**src/rtl/seg14_pkg.sv**
```systemverilog
// seg14_pkg: shared constants for the 14-segment scan decoder.
// Holds the font table, matching ASCII codes and the collector FSM state type.
package seg14_pkg;

  localparam int unsigned SEG14_NUM_DIGITS = 12;
  localparam int unsigned SEG14_SEG_W      = 14;
  localparam int unsigned SEG14_CHAR_W     = 8;
  localparam int unsigned EXP_W            = 4;

  // Segment patterns understood by the decoder
  localparam logic [SEG14_SEG_W-1:0] SEG_A     = 14'b11101111000000;
  localparam logic [SEG14_SEG_W-1:0] SEG_C     = 14'b10011100000000;
  localparam logic [SEG14_SEG_W-1:0] SEG_D     = 14'b11110000010010;
  localparam logic [SEG14_SEG_W-1:0] SEG_E     = 14'b10011110000000;
  localparam logic [SEG14_SEG_W-1:0] SEG_I     = 14'b10010000010010;
  localparam logic [SEG14_SEG_W-1:0] SEG_L     = 14'b00011100000000;
  localparam logic [SEG14_SEG_W-1:0] SEG_O     = 14'b11111100000000;
  localparam logic [SEG14_SEG_W-1:0] SEG_P     = 14'b11001111000000;
  localparam logic [SEG14_SEG_W-1:0] SEG_S     = 14'b10110111000000;
  localparam logic [SEG14_SEG_W-1:0] SEG_T     = 14'b10000000010010;
  localparam logic [SEG14_SEG_W-1:0] SEG_U     = 14'b01111100000000;
  localparam logic [SEG14_SEG_W-1:0] SEG_SPACE = 14'b00000000000000;

  // ASCII codes returned for each pattern
  localparam logic [SEG14_CHAR_W-1:0] CHAR_A       = 8'h41;
  localparam logic [SEG14_CHAR_W-1:0] CHAR_C       = 8'h43;
  localparam logic [SEG14_CHAR_W-1:0] CHAR_D       = 8'h44;
  localparam logic [SEG14_CHAR_W-1:0] CHAR_E       = 8'h45;
  localparam logic [SEG14_CHAR_W-1:0] CHAR_I       = 8'h49;
  localparam logic [SEG14_CHAR_W-1:0] CHAR_L       = 8'h4C;
  localparam logic [SEG14_CHAR_W-1:0] CHAR_O       = 8'h4F;
  localparam logic [SEG14_CHAR_W-1:0] CHAR_P       = 8'h50;
  localparam logic [SEG14_CHAR_W-1:0] CHAR_S       = 8'h53;
  localparam logic [SEG14_CHAR_W-1:0] CHAR_T       = 8'h54;
  localparam logic [SEG14_CHAR_W-1:0] CHAR_U       = 8'h55;
  localparam logic [SEG14_CHAR_W-1:0] CHAR_SPACE   = 8'h20;
  localparam logic [SEG14_CHAR_W-1:0] CHAR_UNKNOWN = 8'h3F;

  typedef enum logic {
    ST_HUNT    = 1'b0,
    ST_COLLECT = 1'b1
  } scan_state_e;

endpackage

```
**src/rtl/seg14_char_lookup.sv**
```systemverilog
// seg14_char_lookup: exact-match 14-segment pattern to ASCII decode.
// Unmatched patterns return '?' with the unknown flag set.
module seg14_char_lookup
  import seg14_pkg::*;
(
  input  logic [SEG14_SEG_W-1:0]  seg,
  output logic [SEG14_CHAR_W-1:0] ch_c,
  output logic                    unknown_c
);

  // Font table match; no partial matching
  always_comb begin
    ch_c      = CHAR_UNKNOWN;
    unknown_c = 1'b1;
    case (seg)
      SEG_A:     begin ch_c = CHAR_A;     unknown_c = 1'b0; end
      SEG_C:     begin ch_c = CHAR_C;     unknown_c = 1'b0; end
      SEG_D:     begin ch_c = CHAR_D;     unknown_c = 1'b0; end
      SEG_E:     begin ch_c = CHAR_E;     unknown_c = 1'b0; end
      SEG_I:     begin ch_c = CHAR_I;     unknown_c = 1'b0; end
      SEG_L:     begin ch_c = CHAR_L;     unknown_c = 1'b0; end
      SEG_O:     begin ch_c = CHAR_O;     unknown_c = 1'b0; end
      SEG_P:     begin ch_c = CHAR_P;     unknown_c = 1'b0; end
      SEG_S:     begin ch_c = CHAR_S;     unknown_c = 1'b0; end
      SEG_T:     begin ch_c = CHAR_T;     unknown_c = 1'b0; end
      SEG_U:     begin ch_c = CHAR_U;     unknown_c = 1'b0; end
      SEG_SPACE: begin ch_c = CHAR_SPACE; unknown_c = 1'b0; end
      default:   begin end
    endcase
  end

endmodule

```
**src/rtl/seg14_scan_decoder.sv**
```systemverilog
// seg14_scan_decoder: samples a one-hot scanned 14-segment display bus, checks
// the scan order, decodes each digit and hands out whole frames via valid/ready.
// Build option: define SEG14_SCAN_HOLD_EN to accept digits held for several
// clocks (a repeat of the digit just stored overwrites it).
module seg14_scan_decoder
  import seg14_pkg::*;
#(
  parameter int unsigned NUM_DIGITS = SEG14_NUM_DIGITS,
  parameter int unsigned SEG_W      = SEG14_SEG_W,
  parameter int unsigned CHAR_W     = SEG14_CHAR_W
) (
  input  logic                         clk,
  input  logic                         rst_n,
  input  logic [NUM_DIGITS-1:0]        sel_i,
  input  logic [SEG_W-1:0]             segm_i,
  output logic [NUM_DIGITS*CHAR_W-1:0] frame_chars_o,
  output logic [NUM_DIGITS-1:0]        unknown_o,
  output logic                         frame_valid_o,
  input  logic                         frame_ready_i,
  output logic                         seq_err_o,
  output logic                         overflow_o,
  input  logic                         ovf_clr_i
);

  localparam int unsigned LAST = NUM_DIGITS - 1;

  logic [NUM_DIGITS-1:0]              sel_q;
  logic [SEG_W-1:0]                   seg_q;
  scan_state_e                        state_q, state_d;
  logic [EXP_W-1:0]                   exp_q, exp_d;
  logic [NUM_DIGITS-1:0][CHAR_W-1:0]  shadow_q, shadow_d;
  logic [NUM_DIGITS-1:0]              unk_q, unk_d;
  logic [NUM_DIGITS-1:0]              exp_hot_c;
  logic [CHAR_W-1:0]                  dec_char_c;
  logic                               dec_unknown_c;
  logic                               commit_c;
  logic                               seq_err_c;
  logic                               accept_c;
`ifdef SEG14_SCAN_HOLD_EN
  logic [EXP_W-1:0]                   prev_idx_c;
  logic [NUM_DIGITS-1:0]              prev_hot_c;
`endif

  // Stage 1: register the raw scan bus every cycle
  always_ff @(posedge clk or negedge rst_n) begin
    if (!rst_n) begin
      sel_q <= '0;
      seg_q <= '0;
    end else begin
      sel_q <= sel_i;
      seg_q <= segm_i;
    end
  end

  seg14_char_lookup u_lookup (
    .seg       (seg_q),
    .ch_c      (dec_char_c),
    .unknown_c (dec_unknown_c)
  );

  assign exp_hot_c = NUM_DIGITS'(1) << exp_q;
  assign accept_c  = frame_valid_o & frame_ready_i;
`ifdef SEG14_SCAN_HOLD_EN
  assign prev_idx_c = exp_q - EXP_W'(1);
  assign prev_hot_c = NUM_DIGITS'(1) << prev_idx_c;
`endif

  // Stage 2 state register: collector FSM, expected digit and shadow frame
  always_ff @(posedge clk or negedge rst_n) begin
    if (!rst_n) begin
      state_q  <= ST_HUNT;
      exp_q    <= '0;
      shadow_q <= '0;
      unk_q    <= '0;
    end else begin
      state_q  <= state_d;
      exp_q    <= exp_d;
      shadow_q <= shadow_d;
      unk_q    <= unk_d;
    end
  end

  // Stage 2 next state: scan-order check and decode into the shadow frame
  always_comb begin
    state_d   = state_q;
    exp_d     = exp_q;
    shadow_d  = shadow_q;
    unk_d     = unk_q;
    commit_c  = 1'b0;
    seq_err_c = 1'b0;
    case (state_q)
      ST_HUNT: begin
        if (sel_q == NUM_DIGITS'(1)) begin
          shadow_d[0] = dec_char_c;
          unk_d[0]    = dec_unknown_c;
          exp_d       = EXP_W'(1);
          state_d     = ST_COLLECT;
        end
      end
      ST_COLLECT: begin
        if (sel_q == exp_hot_c) begin
          shadow_d[exp_q] = dec_char_c;
          unk_d[exp_q]    = dec_unknown_c;
          if (exp_q == EXP_W'(LAST)) begin
            commit_c = 1'b1;
            exp_d    = '0;
            state_d  = ST_HUNT;
          end else begin
            exp_d = exp_q + EXP_W'(1);
          end
        end
`ifdef SEG14_SCAN_HOLD_EN
        else if (sel_q == prev_hot_c) begin
          // Held digit: latest sample replaces the stored one
          shadow_d[prev_idx_c] = dec_char_c;
          unk_d[prev_idx_c]    = dec_unknown_c;
        end
`endif
        else begin
          seq_err_c = 1'b1;
          shadow_d  = '0;
          unk_d     = '0;
          if (sel_q == NUM_DIGITS'(1)) begin
            // A digit-0 select is itself a valid frame start
            shadow_d[0] = dec_char_c;
            unk_d[0]    = dec_unknown_c;
            exp_d       = EXP_W'(1);
          end else begin
            exp_d   = '0;
            state_d = ST_HUNT;
          end
        end
      end
      default: begin
        state_d = ST_HUNT;
        exp_d   = '0;
      end
    endcase
  end

  // Output frame, handshake, error pulse and sticky overflow
  always_ff @(posedge clk or negedge rst_n) begin
    if (!rst_n) begin
      frame_chars_o <= '0;
      unknown_o     <= '0;
      frame_valid_o <= 1'b0;
      seq_err_o     <= 1'b0;
      overflow_o    <= 1'b0;
    end else begin
      seq_err_o <= seq_err_c;
      if (commit_c && (!frame_valid_o || accept_c)) begin
        frame_chars_o <= shadow_d;
        unknown_o     <= unk_d;
        frame_valid_o <= 1'b1;
      end else if (accept_c) begin
        frame_valid_o <= 1'b0;
      end
      if (commit_c && frame_valid_o && !accept_c) begin
        overflow_o <= 1'b1;
      end else if (ovf_clr_i) begin
        overflow_o <= 1'b0;
      end
    end
  end

endmodule

```
**config.mk**
```make
export PLATFORM = asap7
export DESIGN_NAME = seg14_scan_decoder
export DESIGN_NICKNAME = d
export VERILOG_FILES = /design/src/rtl/seg14_pkg.sv /design/src/rtl/seg14_char_lookup.sv /design/src/rtl/seg14_scan_decoder.sv
export SDC_FILE = /design/constraint.sdc
export NUM_CORES = 1
export LEC_CHECK = 0
export ABC_AREA = 1
export BUFFER_PORTS_ARGS = -buffer_cell BUFx3_ASAP7_75t_R
export CAP_MARGIN = 25
export CORE_MARGIN = 1
export CORE_UTILIZATION = 51
export CORNER = BC
export CTS_CLUSTER_SIZE = 28
export DETAILED_ROUTE_END_ITERATION = 10
export PLACE_DENSITY = 0.72
export SYNTH_ARGS = -nofsm -noshare
export SYNTH_HDL_FRONTEND = slang
export SYNTH_SLANG_ARGS = --single-unit
```
**constraint.sdc**
```tcl
# times in ps, capacitances in fF
create_clock -name clk -period 410 [get_ports clk]
set_input_delay 61.5 -clock clk [delete_from_list [all_inputs] [get_ports clk]]
set_output_delay 61.5 -clock clk [all_outputs]
set_load 2 [all_outputs]
```
==> results of run 1 <==
==> critical path: cells and delay by family (launching register included) <==
kind                   cells  cell delay, ps
AND/OR/NAND/NOR            7             107
buffers and inverters      3              87
flip-flops                 1              67
XOR/XNOR                   1              35
AO/OA/AOI/OAI              2              30
==> area by class of cell <==
| cell class | count | area, um^2 | area share |
|---|---|---|---|
| tap | 146 | 4.26 | 0.0179 |
| timing repair buffer | 220 | 19.0 | 0.0798 |
| sequential | 249 | 94.4 | 0.397 |
| clock inverter | 1 | 0.0729 | 0.000306 |
| inverter | 279 | 12.6 | 0.0529 |
| tie | 249 | 10.9 | 0.0458 |
| multi-input combinational | 875 | 89.3 | 0.375 |
| clock buffer | 49 | 7.51 | 0.0315 |
==> sequential cells by signal (all words and copies together), names as in the netlist, 4 cells and up <==
signal         cells
seg_q             14
unknown_o         12
exp_q              4
frame_chars_o     96
shadow_q          95
unk_q             12
sel_q             12
==> path summary, 6_finish.rpt <==
kind	start	endpoint	slack [ps]	cells after the start
worst max-delay path	exp_q[0]	frame_chars_o[77]	-39	13
worst min-delay path	rst_n	shadow_q[46]	7	2
worst max register to register	exp_q[0]	frame_chars_o[77]	-39	13
worst min register to register	shadow_q[71]	shadow_q[71]	37	1
max in group asynchronous	rst_n	shadow_q[18]	294	3
min in group clk	sel_i[5]	sel_q[5]	7	3
==> stage by stage <==
stage	std cells	setup TNS (ps)	total power [uW]	area, um^2	hold WS (ps)
2_1_floorplan	1708	0	601	211	35.6
3_3_place_gp	1963	0	634	226	36.4
3_5_place_dp	1963	0	634	226	36.8
4_1_cts	2067	0	1420	238	1.18
5_1_grt	2068	-300	1460	238	1.06
6_report	2068	-1473	1420	238	7.32
==> cells in the mapped netlist, types with 3 or more instances <==
library cell	n	area [um^2]
AND4x1	6	0.612
NAND3x1	12	1.92
INVx1	274	12.0
AO21x1	30	2.62
NOR2x2	6	0.875
NAND2x1	298	26.1
DFFASRHQNx1	249	94.4
OA21x2	14	1.43
BUFx3	17	1.49
AOI211x1	11	1.92
AND2x2	18	1.57
NOR3x1	10	1.60
AOI21x1	151	17.6
INVx2	5	0.292
AO32x1	3	0.350
AOI22x1	9	1.31
OAI21x1	124	14.5
BUFx2	38	2.77
AND3x1	9	0.787
NOR2x1	156	13.6
XOR2x2	5	0.802
NAND2x2	7	1.02
==> power by group through the flow <==
stage / Combinational, uW / Sequential (uW) / Clock (uW)
floorplan: 49.1 / 552 / 0
global placement: 80.2 / 554 / 0
detailed placement: 80.3 / 554 / 0
CTS: 91.7 / 541 / 792
global route: 99.1 / 541 / 821
finish: 93.1 / 541 / 786
==> logic make-up (layout without fill, tap and decap cells) <==
group	Yosys count	after routing	share of synthesized area
AND/OR/NAND/NOR	526	526	0.242
AO/OA/AOI/OAI	344	344	0.200
buffers and inverters	335	549	0.0831
flip-flops	249	249	0.471
XOR/XNOR	5	5	0.00400
other	1	249	0.000218
==> per-layer routing <==
| metal | track usage | vias to the layer above | wire length (um) |
|---|---|---|---|
| M3 | 0.227 | 752 | 2180 |
| M4 | 0.0231 | 119 | 405 |
| M2 | 0.258 | 7703 | 1590 |
| M7 | 0 | - | 0 |
| M1 | - | 5119 | - |
| M6 | 0 | 0 | 0 |
| M5 | 0.0211 | 0 | 112 |
==> repair_timing <==
action | in CTS | in global routing
setup endpoints to repair | 3 | 24
endpoints found under the hold margin | 27 | 4
hold buffers | 54 | 1
pin swaps | 0 | 0
resized for setup | 1 | 6
==> metrics.txt, run 1 <==
first-iteration detailed-routing DRC count=276; final WL=4280 um; sw frac=0.279; die height=21.8 um; CTS tree=done; Starting Density=0.514; Total Routing Usage GR=0.108; total of max-cap violations=0; die width=about 22 um; mapped cell area=200 um^2; DP Wirelength=3080 um; sequential share of power=0.381; post-synth cell types=30; Fmax achieved=roughly 2200 MHz; vias per inst=about 6.6; Routability Congestion=0.574; peak supply drop=2.42 mV; worst slew pin tran=315 ps; most frequent cells in the layout=298 x NAND2x1, 272 x INVx1, 249 x DFFASRHQNx1, 249 x TIEHIx1, 156 x NOR2x1; Critical Path Source Type=register; worst setup margin=-39.0 ps; Root Buffer=BUFx4; largest net degree at the start of global routing=73; Clk pwr share=0.553; die area=476 um^2; Switch Pwr=around 400 uW; Post-synth ARST share=1.00; Port Buffers=140; WL per Instance=about 2.1 um; drt drc=0; Fin Clk Skew=5.12 ps; pre-CTS WS=4.10 ps; worst-skew pair later-pin latency=around 75 ps; Main synth FF type=DFFASRHQNx1; Sink Count=approximately 250; nets=1933; maximum net fanout on the critical path=53; CP most frequent cell=NAND2x1; internal power=1020 uW; largest stage delay on the critical path=67 ps; run status=finished with violations; CP Cell Sequence=INVx2 -> NAND2x1 -> NOR2x2 -> XOR2x2 -> NAND2x1 -> NOR2x1 -> NAND2x1 -> NOR2x1 -> NAND2x2 -> BUFx6f -> CKINVDCx8 -> AOI21x1 -> OAI21x1; Layout area overhead=18.8%; synth warn=1; maximum clock path buffer count=3; Final ANT Viol Nets=0; vias in the first global route=12600; Vias=13700; Arr. time, crit path=506 ps; Min-Delay Path Class=in -> async; H-tree levels=1; drt pass-1 iters=3; fillers=around 2100; core region area=approximately 390 um^2; Synth Register Bits=249; Power Dens Cells=5970 nW/um^2; cells after synthesis=1460; Worst setup EP type=register; Crit path required time=467 ps; Syn Area/Cell=0.137 um^2; violated checks=negative setup slack; number of diodes=0; number of cell rows=73; Comb pwr share=0.066; slew margin rel.=0.0157; slowest library cell on the worst path=DFFASRHQNx1; gr ovfl total=0; Slew Limit Fails=0; CTS Buf Count=29; first-pass GRT wire length=6730 um; I/O pins=141; Worst-path clk slew=around 12 ps; most common cell after layout, fill and taps aside=NAND2x1; fin util=0.611; CP Class=reg -> reg; Setup violations, final=73; sequential element share of the synthesized area=0.471; period utilization=1.10; final worst path period need=449 ps; share of cells above drive strength 1=0.171; Static Leak=0.122 uW; Post-CTS Setup Inserts=0; final hold vios=0
No activity file was read; power rests on OpenSTA's default activity.
==> run 2, diff against run 1 <==
--- a/config.mk
+++ b/config.mk
@@ -11,9 +11,10 @@
 export CORE_MARGIN = 1
 export CORE_UTILIZATION = 51
 export CORNER = BC
+export CTS_BUF_LIST = BUFx4_ASAP7_75t_R BUFx8_ASAP7_75t_R BUFx16f_ASAP7_75t_R
 export CTS_CLUSTER_SIZE = 28
 export DETAILED_ROUTE_END_ITERATION = 10
-export PLACE_DENSITY = 0.72
+export PLACE_DENSITY = 0.79
 export SYNTH_ARGS = -nofsm -noshare
 export SYNTH_HDL_FRONTEND = slang
 export SYNTH_SLANG_ARGS = --single-unit
==> constraint.sdc (replaced) <==
# times in ps, capacitances in fF
create_clock -name clk -period 420 [get_ports clk]
set_input_delay 63 -clock clk [delete_from_list [all_inputs] [get_ports clk]]
set_output_delay 63 -clock clk [all_outputs]
set_load 2 [all_outputs]
==> run 2 against run 1 <==
- the run now ends clean
- clock-buffer cell count shrank 4
- final cell count shrank 0.19%
- setup slack gained 58 ps
- combinational power shrank 2.5%
- first-iteration DRC count shrank 23%
- wire length shrank 1.4%
- core utilization shrank 0.32 points
- clock skew grew 1.3 ps
- sequential power shrank 2%
- non-clock buffer count shrank 5
- die area is the same
==> metrics.txt, run 2 (synthesized netlist as in run 1, its figures left out) <==
maximum net fanout on the critical path=38 (was 53); vias in the first global route=12700 (was 12600); peak supply drop=2.37 mV (was 2.42 mV); GR Util M4=0.0211 (was 0.0231); Fmax achieved=2490 MHz (was 2230 MHz); CP startpoint=exp_q[0] (unchanged); number of cell rows=73 (unchanged); largest net degree at the start of global routing=84 (was 73); GRT Max-Usage Layer=M2 (unchanged); setup_tns=0 ps (was -1473 ps); run status=finished clean (was finished with violations); final worst path period need=401 ps (was 449 ps); FF-to-FF End=frame_chars_o[54] (was frame_chars_o[77]); cell family with most CP delay=simple AND/OR/NAND/NOR gates (unchanged); slew margin rel.=0.359 (was 0.0157); Crit path buffers/inverters=3 (unchanged); final WL=4220 um (was 4280 um); Min-Delay Path Class=in -> async (unchanged); M2 Usage GRT=0.256 (was 0.258); Total Routing Usage GR=0.107 (was 0.108); share of cells above drive strength 1=0.169 (was 0.171); maximum clock path buffer count=3 (unchanged); drt pass-1 iters=4 (was 3); Starting Density=0.514 (unchanged); setup slack, reg-to-reg=19 ps (was -39 ps); Placement Cell Area=226 um^2 (about the same); gr ovfl total=0 (unchanged); largest reg by FF count=frame_chars_o (unchanged); Layout area overhead=18.2% (was 18.8%); nets=1928 (was 1933); fin area=237 um^2 (was 238 um^2); most frequent cells in the layout=298 x NAND2x1, 272 x INVx1, 249 x DFFASRHQNx1, 249 x TIEHIx1, 156 x NOR2x1 (unchanged); RSZ-0062 raised after global routing=no; largest stage delay on the critical path=67 ps (about the same); Top Registers=frame_chars_o: 96 flops, shadow_q: 95 flops, seg_q: 14 flops (unchanged); worst slew pin tran=205 ps (was 315 ps); first-pass GRT wire length=6670 um (was 6730 um); CP Cell Sequence=NAND2x2 -> INVx2 -> NAND2x2 -> XOR2x2 -> INVx1 -> NAND3x1 -> NOR2x1 -> NAND2x2 -> NOR2x2 -> NAND2x2 -> BUFx6f -> NAND2x1 -> OAI21x1 (was INVx2 -> NAND2x1 -> NOR2x2 -> XOR2x2 -> NAND2x1 -> NOR2x1 -> NAND2x1 -> NOR2x1 -> NAND2x2 -> BUFx6f -> CKINVDCx8 -> AOI21x1 -> OAI21x1); I/O pins=141 (unchanged); first-iteration detailed-routing DRC count=213 (was 276); Final ANT Viol Nets=0 (unchanged); total of max-cap violations=0 (unchanged); worst r2r path cells=13 (unchanged); worst r2r src=exp_q[0] (unchanged); Sink Count=249 (unchanged); final hold vios=0 (unchanged); H-tree levels=1 (unchanged); vias per inst=6.69 (was 6.62); die area=476 um^2 (unchanged); core region area=390 um^2 (unchanged); GR Util M3=0.226 (was 0.227); Critical Path Source Type=register (unchanged); Setup violations, final=0 (was 73); fin util=0.608 (was 0.611); die height=21.8 um (unchanged); Root Buffer=BUFx4 (unchanged); CP most frequent cell=NAND2x2 (was NAND2x1); CTS tree=done (unchanged); Vias=13800 (was 13700); number of diodes=0 (unchanged); Fin Clk Skew=6.43 ps (was 5.12 ps); Routability Congestion=0.582 (was 0.574); Largest register FFs=96 (unchanged); DP Wirelength=3060 um (was 3080 um); Slew Limit Fails=0 (unchanged); worst-skew pair later-pin latency=78 ps (was 75 ps); CTS Buf Count=29 (unchanged); period utilization=0.955 (was 1.10); Static Leak=0.120 uW (was 0.122 uW); Arr. time, crit path=460 ps (was 506 ps); Worst-path clk slew=12 ps (about the same); most common cell after layout, fill and taps aside=NAND2x1 (unchanged); Crit path required time=479 ps (was 467 ps); Worst setup EP type=register (unchanged); WL per Instance=2.04 um (was 2.07 um); Post-CTS Setup Inserts=0 (unchanged); Power Dens Cells=5670 nW/um^2 (was 5970 nW/um^2); CP Class=reg -> reg (unchanged); slowest library cell on the worst path=DFFASRHQNx1 (unchanged); drt drc=0 (unchanged); Port Buffers=140 (unchanged); die width=21.8 um (unchanged)
==> run 2: cell count changes in the layout (fill, tap and decap cells not counted), sizes merged <==
| cell | previous run | this run |
|---|---|---|
| BUF | 269 | 260 |
| INV | 279 | 285 |
| CKINVDC | 1 | 0 |
==> run 2: what timing repair did <==
item	4_1_cts	5_1_grt
hold buffers	53	2
gates resized for setup	0	1
hold endpoints to repair	27	10
endpoints found under the setup margin	0	20
==> run 2: cell type report <==
cell class              count  area, um^2
tie cells                 249        10.9
clock inverters             6       0.408
fillers                  2057         153
multi-input cells         875        89.3
flip-flops and latches    249        94.4
inverters                 279        12.3
repair buffers            215        18.5
clock buffers              45        6.71
well taps                 146        4.26
==> run 2: per-stage QoR <==
stage | cells | setup WS, ps | hold WS [ps] | total power, uW
finish | 2064 | 18.8 | 6.79 | 1340
global route | 2064 | 8.10 | 1.94 | 1380
detailed placement | 1958 | 9.32 | 36.9 | 619
global placement | 1958 | 14.2 | 36.5 | 618
CTS | 2062 | 4.76 | 1.75 | 1350
floorplan | 1708 | 76.3 | 35.6 | 587
==> run 2: how the worst max path moves through the flow <==
| stage | end | slack, ps | depth (start not counted) |
|---|---|---|---|
| 6_report | frame_chars_o[54] | 19 | 13 |
| 3_5_place_dp | frame_chars_o[77] | 9 | 12 |
| 5_1_grt | frame_chars_o[44] | 8 | 13 |
| 4_1_cts | frame_chars_o[45] | 5 | 12 |
| 2_1_floorplan | frame_chars_o[70] | 76 | 14 |
| 3_3_place_gp | frame_chars_o[53] | 14 | 12 |
==> run 2: power breakdown <==
part           internal (uW)  total (uW)  leakage, uW  switching [uW]
Clock                    408         723      0.00589             315
Combinational           27.6        90.8       0.0887            63.1
Sequential               521         528       0.0255            7.44
==> run 2: per-layer routing <==
layer / routed length (um) / share of wire
M2: 1520 / 0.36
M4: 416 / 0.099
M5: 117 / 0.028
M6: 0 / 0
M7: 0 / 0
M3: 2170 / 0.51
==> run 3, diff against run 2 <==
--- a/config.mk
+++ b/config.mk
@@ -8,13 +8,16 @@
 export ABC_AREA = 1
 export BUFFER_PORTS_ARGS = -buffer_cell BUFx3_ASAP7_75t_R
 export CAP_MARGIN = 25
+export CELL_PAD_IN_SITES_DETAIL_PLACEMENT = 1
+export CELL_PAD_IN_SITES_GLOBAL_PLACEMENT = 2
 export CORE_MARGIN = 1
-export CORE_UTILIZATION = 51
+export CORE_UTILIZATION = 41
 export CORNER = BC
 export CTS_BUF_LIST = BUFx4_ASAP7_75t_R BUFx8_ASAP7_75t_R BUFx16f_ASAP7_75t_R
+export CTS_CLUSTER_DIAMETER = 8
 export CTS_CLUSTER_SIZE = 28
 export DETAILED_ROUTE_END_ITERATION = 10
-export PLACE_DENSITY = 0.79
+export PLACE_DENSITY = 0.9
 export SYNTH_ARGS = -nofsm -noshare
 export SYNTH_HDL_FRONTEND = slang
 export SYNTH_SLANG_ARGS = --single-unit
==> run 3 against run 2 <==
- setup slack got worse by 0.75 ps
- clock power grew 33%
- wire length is 11% higher
- non-clock buffer count increased by 11
- flip-flop and latch count stayed put
- total power grew 18%
- critical path type unchanged
- first-iteration DRC count is 17% higher
- critical endpoint is now frame_chars_o[73]
- critical path depth unchanged
- sequential share of layout area shrank 0.99 points
- clock-buffer cell count down 21
- global-route usage fell by 0.97 points
==> metrics.txt, run 3 (synthesized netlist as in run 1, its figures left out) <==
final worst path period need=402 ps (was 401 ps); peak supply drop=4.53 mV (was 2.37 mV); slowest library cell on the worst path=DFFASRHQNx1 (unchanged); share of cells above drive strength 1=0.169 (about the same); Vias=13700 (was 13800); most common cell after layout, fill and taps aside=NAND2x1 (unchanged); final hold vios=0 (unchanged); DP Wirelength=3360 um (was 3060 um); first-iteration detailed-routing DRC count=250 (was 213); M4 WL=378 um (was 416 um); Fin Clk Skew=7.99 ps (was 6.43 ps); largest reg by FF count=frame_chars_o (unchanged); most frequent cells in the layout=298 x NAND2x1, 273 x INVx1, 249 x DFFASRHQNx1, 249 x TIEHIx1, 165 x BUFx3 (was 298 x NAND2x1, 272 x INVx1, 249 x DFFASRHQNx1, 249 x TIEHIx1, 156 x NOR2x1); CTS tree=done (unchanged); Top Registers=frame_chars_o: 96 flops, shadow_q: 95 flops, seg_q: 14 flops (unchanged); nets=1933 (was 1928); first-pass GRT wire length=7290 um (was 6670 um); run status=finished clean (unchanged); Worst setup EP type=register (unchanged); die width=24.1 um (was 21.8 um); Arr. time, crit path=456 ps (was 460 ps); Worst-path clk slew=12 ps (about the same); die area=581 um^2 (was 476 um^2); worst slew pin tran=228 ps (was 205 ps); uppermost layer routed=M5 (unchanged); Total Routing Usage GR=0.0974 (was 0.107); Routability Congestion=0.626 (was 0.582); Hold Slack=4.12 ps (was 6.79 ps); CTS Buf Count=23 (was 29); Critical Path Source Type=register (unchanged); Slew Limit Fails=0 (unchanged); drt pass-1 iters=4 (unchanged); Sink Count=249 (unchanged); largest stage delay on the critical path=61 ps (was 67 ps); die height=24.1 um (was 21.8 um); Starting Density=0.416 (was 0.514); Largest register FFs=96 (unchanged); fillers=3231 (was 2057); period utilization=0.957 (was 0.955); maximum net fanout on the critical path=42 (was 38); vias per inst=6.59 (was 6.69); setup_tns=0 ps (unchanged); Crit path required time=475 ps (was 479 ps); I/O pins=141 (unchanged); worst setup margin=18.0 ps (was 18.8 ps); total of max-cap violations=0 (unchanged); wire length on M2=1760 um (was 1520 um); WL per Instance=2.25 um (was 2.04 um); number of diodes=0 (unchanged); vias in the first global route=13200 (was 12700); drt drc=0 (unchanged); Tot Pwr=1590 uW (was 1340 uW); Min-Delay Path Class=in -> reg (was in -> async); number of cell rows=81 (was 73); largest net degree at the start of global routing=108 (was 84); final WL=4680 um (was 4220 um); fin util=0.504 (was 0.608); Port Buffers=140 (unchanged); H-tree levels=1 (unchanged); pre-CTS WS=17.7 ps (was 9.32 ps); Fmax achieved=2490 MHz (about the same); core region area=482 um^2 (was 390 um^2); CP Class=reg -> reg (unchanged); Setup violations, final=0 (unchanged); Power Dens Cells=6530 nW/um^2 (was 5670 nW/um^2); RSZ-0062 raised after global routing=no (unchanged); Root Buffer=BUFx8 (was BUFx4); Static Leak=0.126 uW (was 0.120 uW); CP Cell Sequence=INVx2 -> NAND2x2 -> NOR2x2 -> XOR2x2 -> NAND2x1 -> NOR2x1 -> NAND2x1 -> NOR2x1 -> NAND2x2 -> BUFx3 -> AOI21x1 -> AOI21x1 -> OAI21x1 (was NAND2x2 -> INVx2 -> NAND2x2 -> XOR2x2 -> INVx1 -> NAND3x1 -> NOR2x1 -> NAND2x2 -> NOR2x2 -> NAND2x2 -> BUFx6f -> NAND2x1 -> OAI21x1); M3 WL=2410 um (was 2170 um); maximum clock path buffer count=3 (unchanged); slew margin rel.=0.286 (was 0.359); worst-skew pair later-pin latency=72 ps (was 78 ps); Layout area overhead=21.2% (was 18.2%); Final ANT Viol Nets=0 (unchanged); gr ovfl total=0 (unchanged)
## run 3: cell type report
| type | count | area (um^2) | share of cell area |
|---|---|---|---|
| Clock buffer | 24 | 7.04 | 0.0290 |
| Timing Repair Buffer | 226 | 19.9 | 0.0820 |
| Multi-Input combinational cell | 875 | 89.3 | 0.368 |
| Inverter | 279 | 12.3 | 0.0507 |
| Tap cell | 162 | 4.72 | 0.0195 |
| Sequential cell | 249 | 94.4 | 0.389 |
| Tie cell | 249 | 10.9 | 0.0449 |
| Clock inverter | 18 | 4.23 | 0.0174 |
## run 3: per-layer routing
layer  vias up  global-route usage
M2        7830               0.228
M7           -                   0
M5           0              0.0155
M6           0                   0
M1        5117                   -
M4         112              0.0224
M3         653               0.209
## run 3: stage by stage
step	cell area (um^2)	std cells
2_1_floorplan	211	1708
3_3_place_gp	228	1989
3_5_place_dp	228	1989
4_1_cts	242	2075
5_1_grt	243	2082
6_report	243	2082
## run 3: worst max-delay path: cells and delay by family (launching register included)
| kind | cells | cell delay, ps |
|---|---|---|
| buf+inv | 2 | 54 |
| xor+xnor | 1 | 35 |
| compound gates | 3 | 64 |
| simple gates | 7 | 109 |
| flops | 1 | 61 |
## run 3: path summary, 6_finish.rpt
path                              start           endpoint  slack [ps]  depth (start not counted)
max                            exp_q[3]  frame_chars_o[73]          18                         13
min                           sel_i[10]          sel_q[10]           4                          2
max reg2reg                    exp_q[3]  frame_chars_o[73]          18                         13
min reg2reg                shadow_q[31]       shadow_q[31]          37                          1
max in group asynchronous         rst_n  frame_chars_o[51]         262                          4
min in group asynchronous         rst_n       shadow_q[81]          13                          2
## run 3: where the power goes
group | internal, uW | leakage [uW] | total [uW] | switching, uW
Clock | 520 | 0.00908 | 965 | 445
Sequential | 521 | 0.0255 | 529 | 7.54
Combinational | 28.4 | 0.0914 | 92.3 | 63.9
## run 3: repair_timing
item	4_1_cts	5_1_grt
endpoints found under the setup margin	0	12
setup buffers	0	1
gates resized for setup	0	1
endpoints found under the hold margin	27	6
hold buffers	44	5
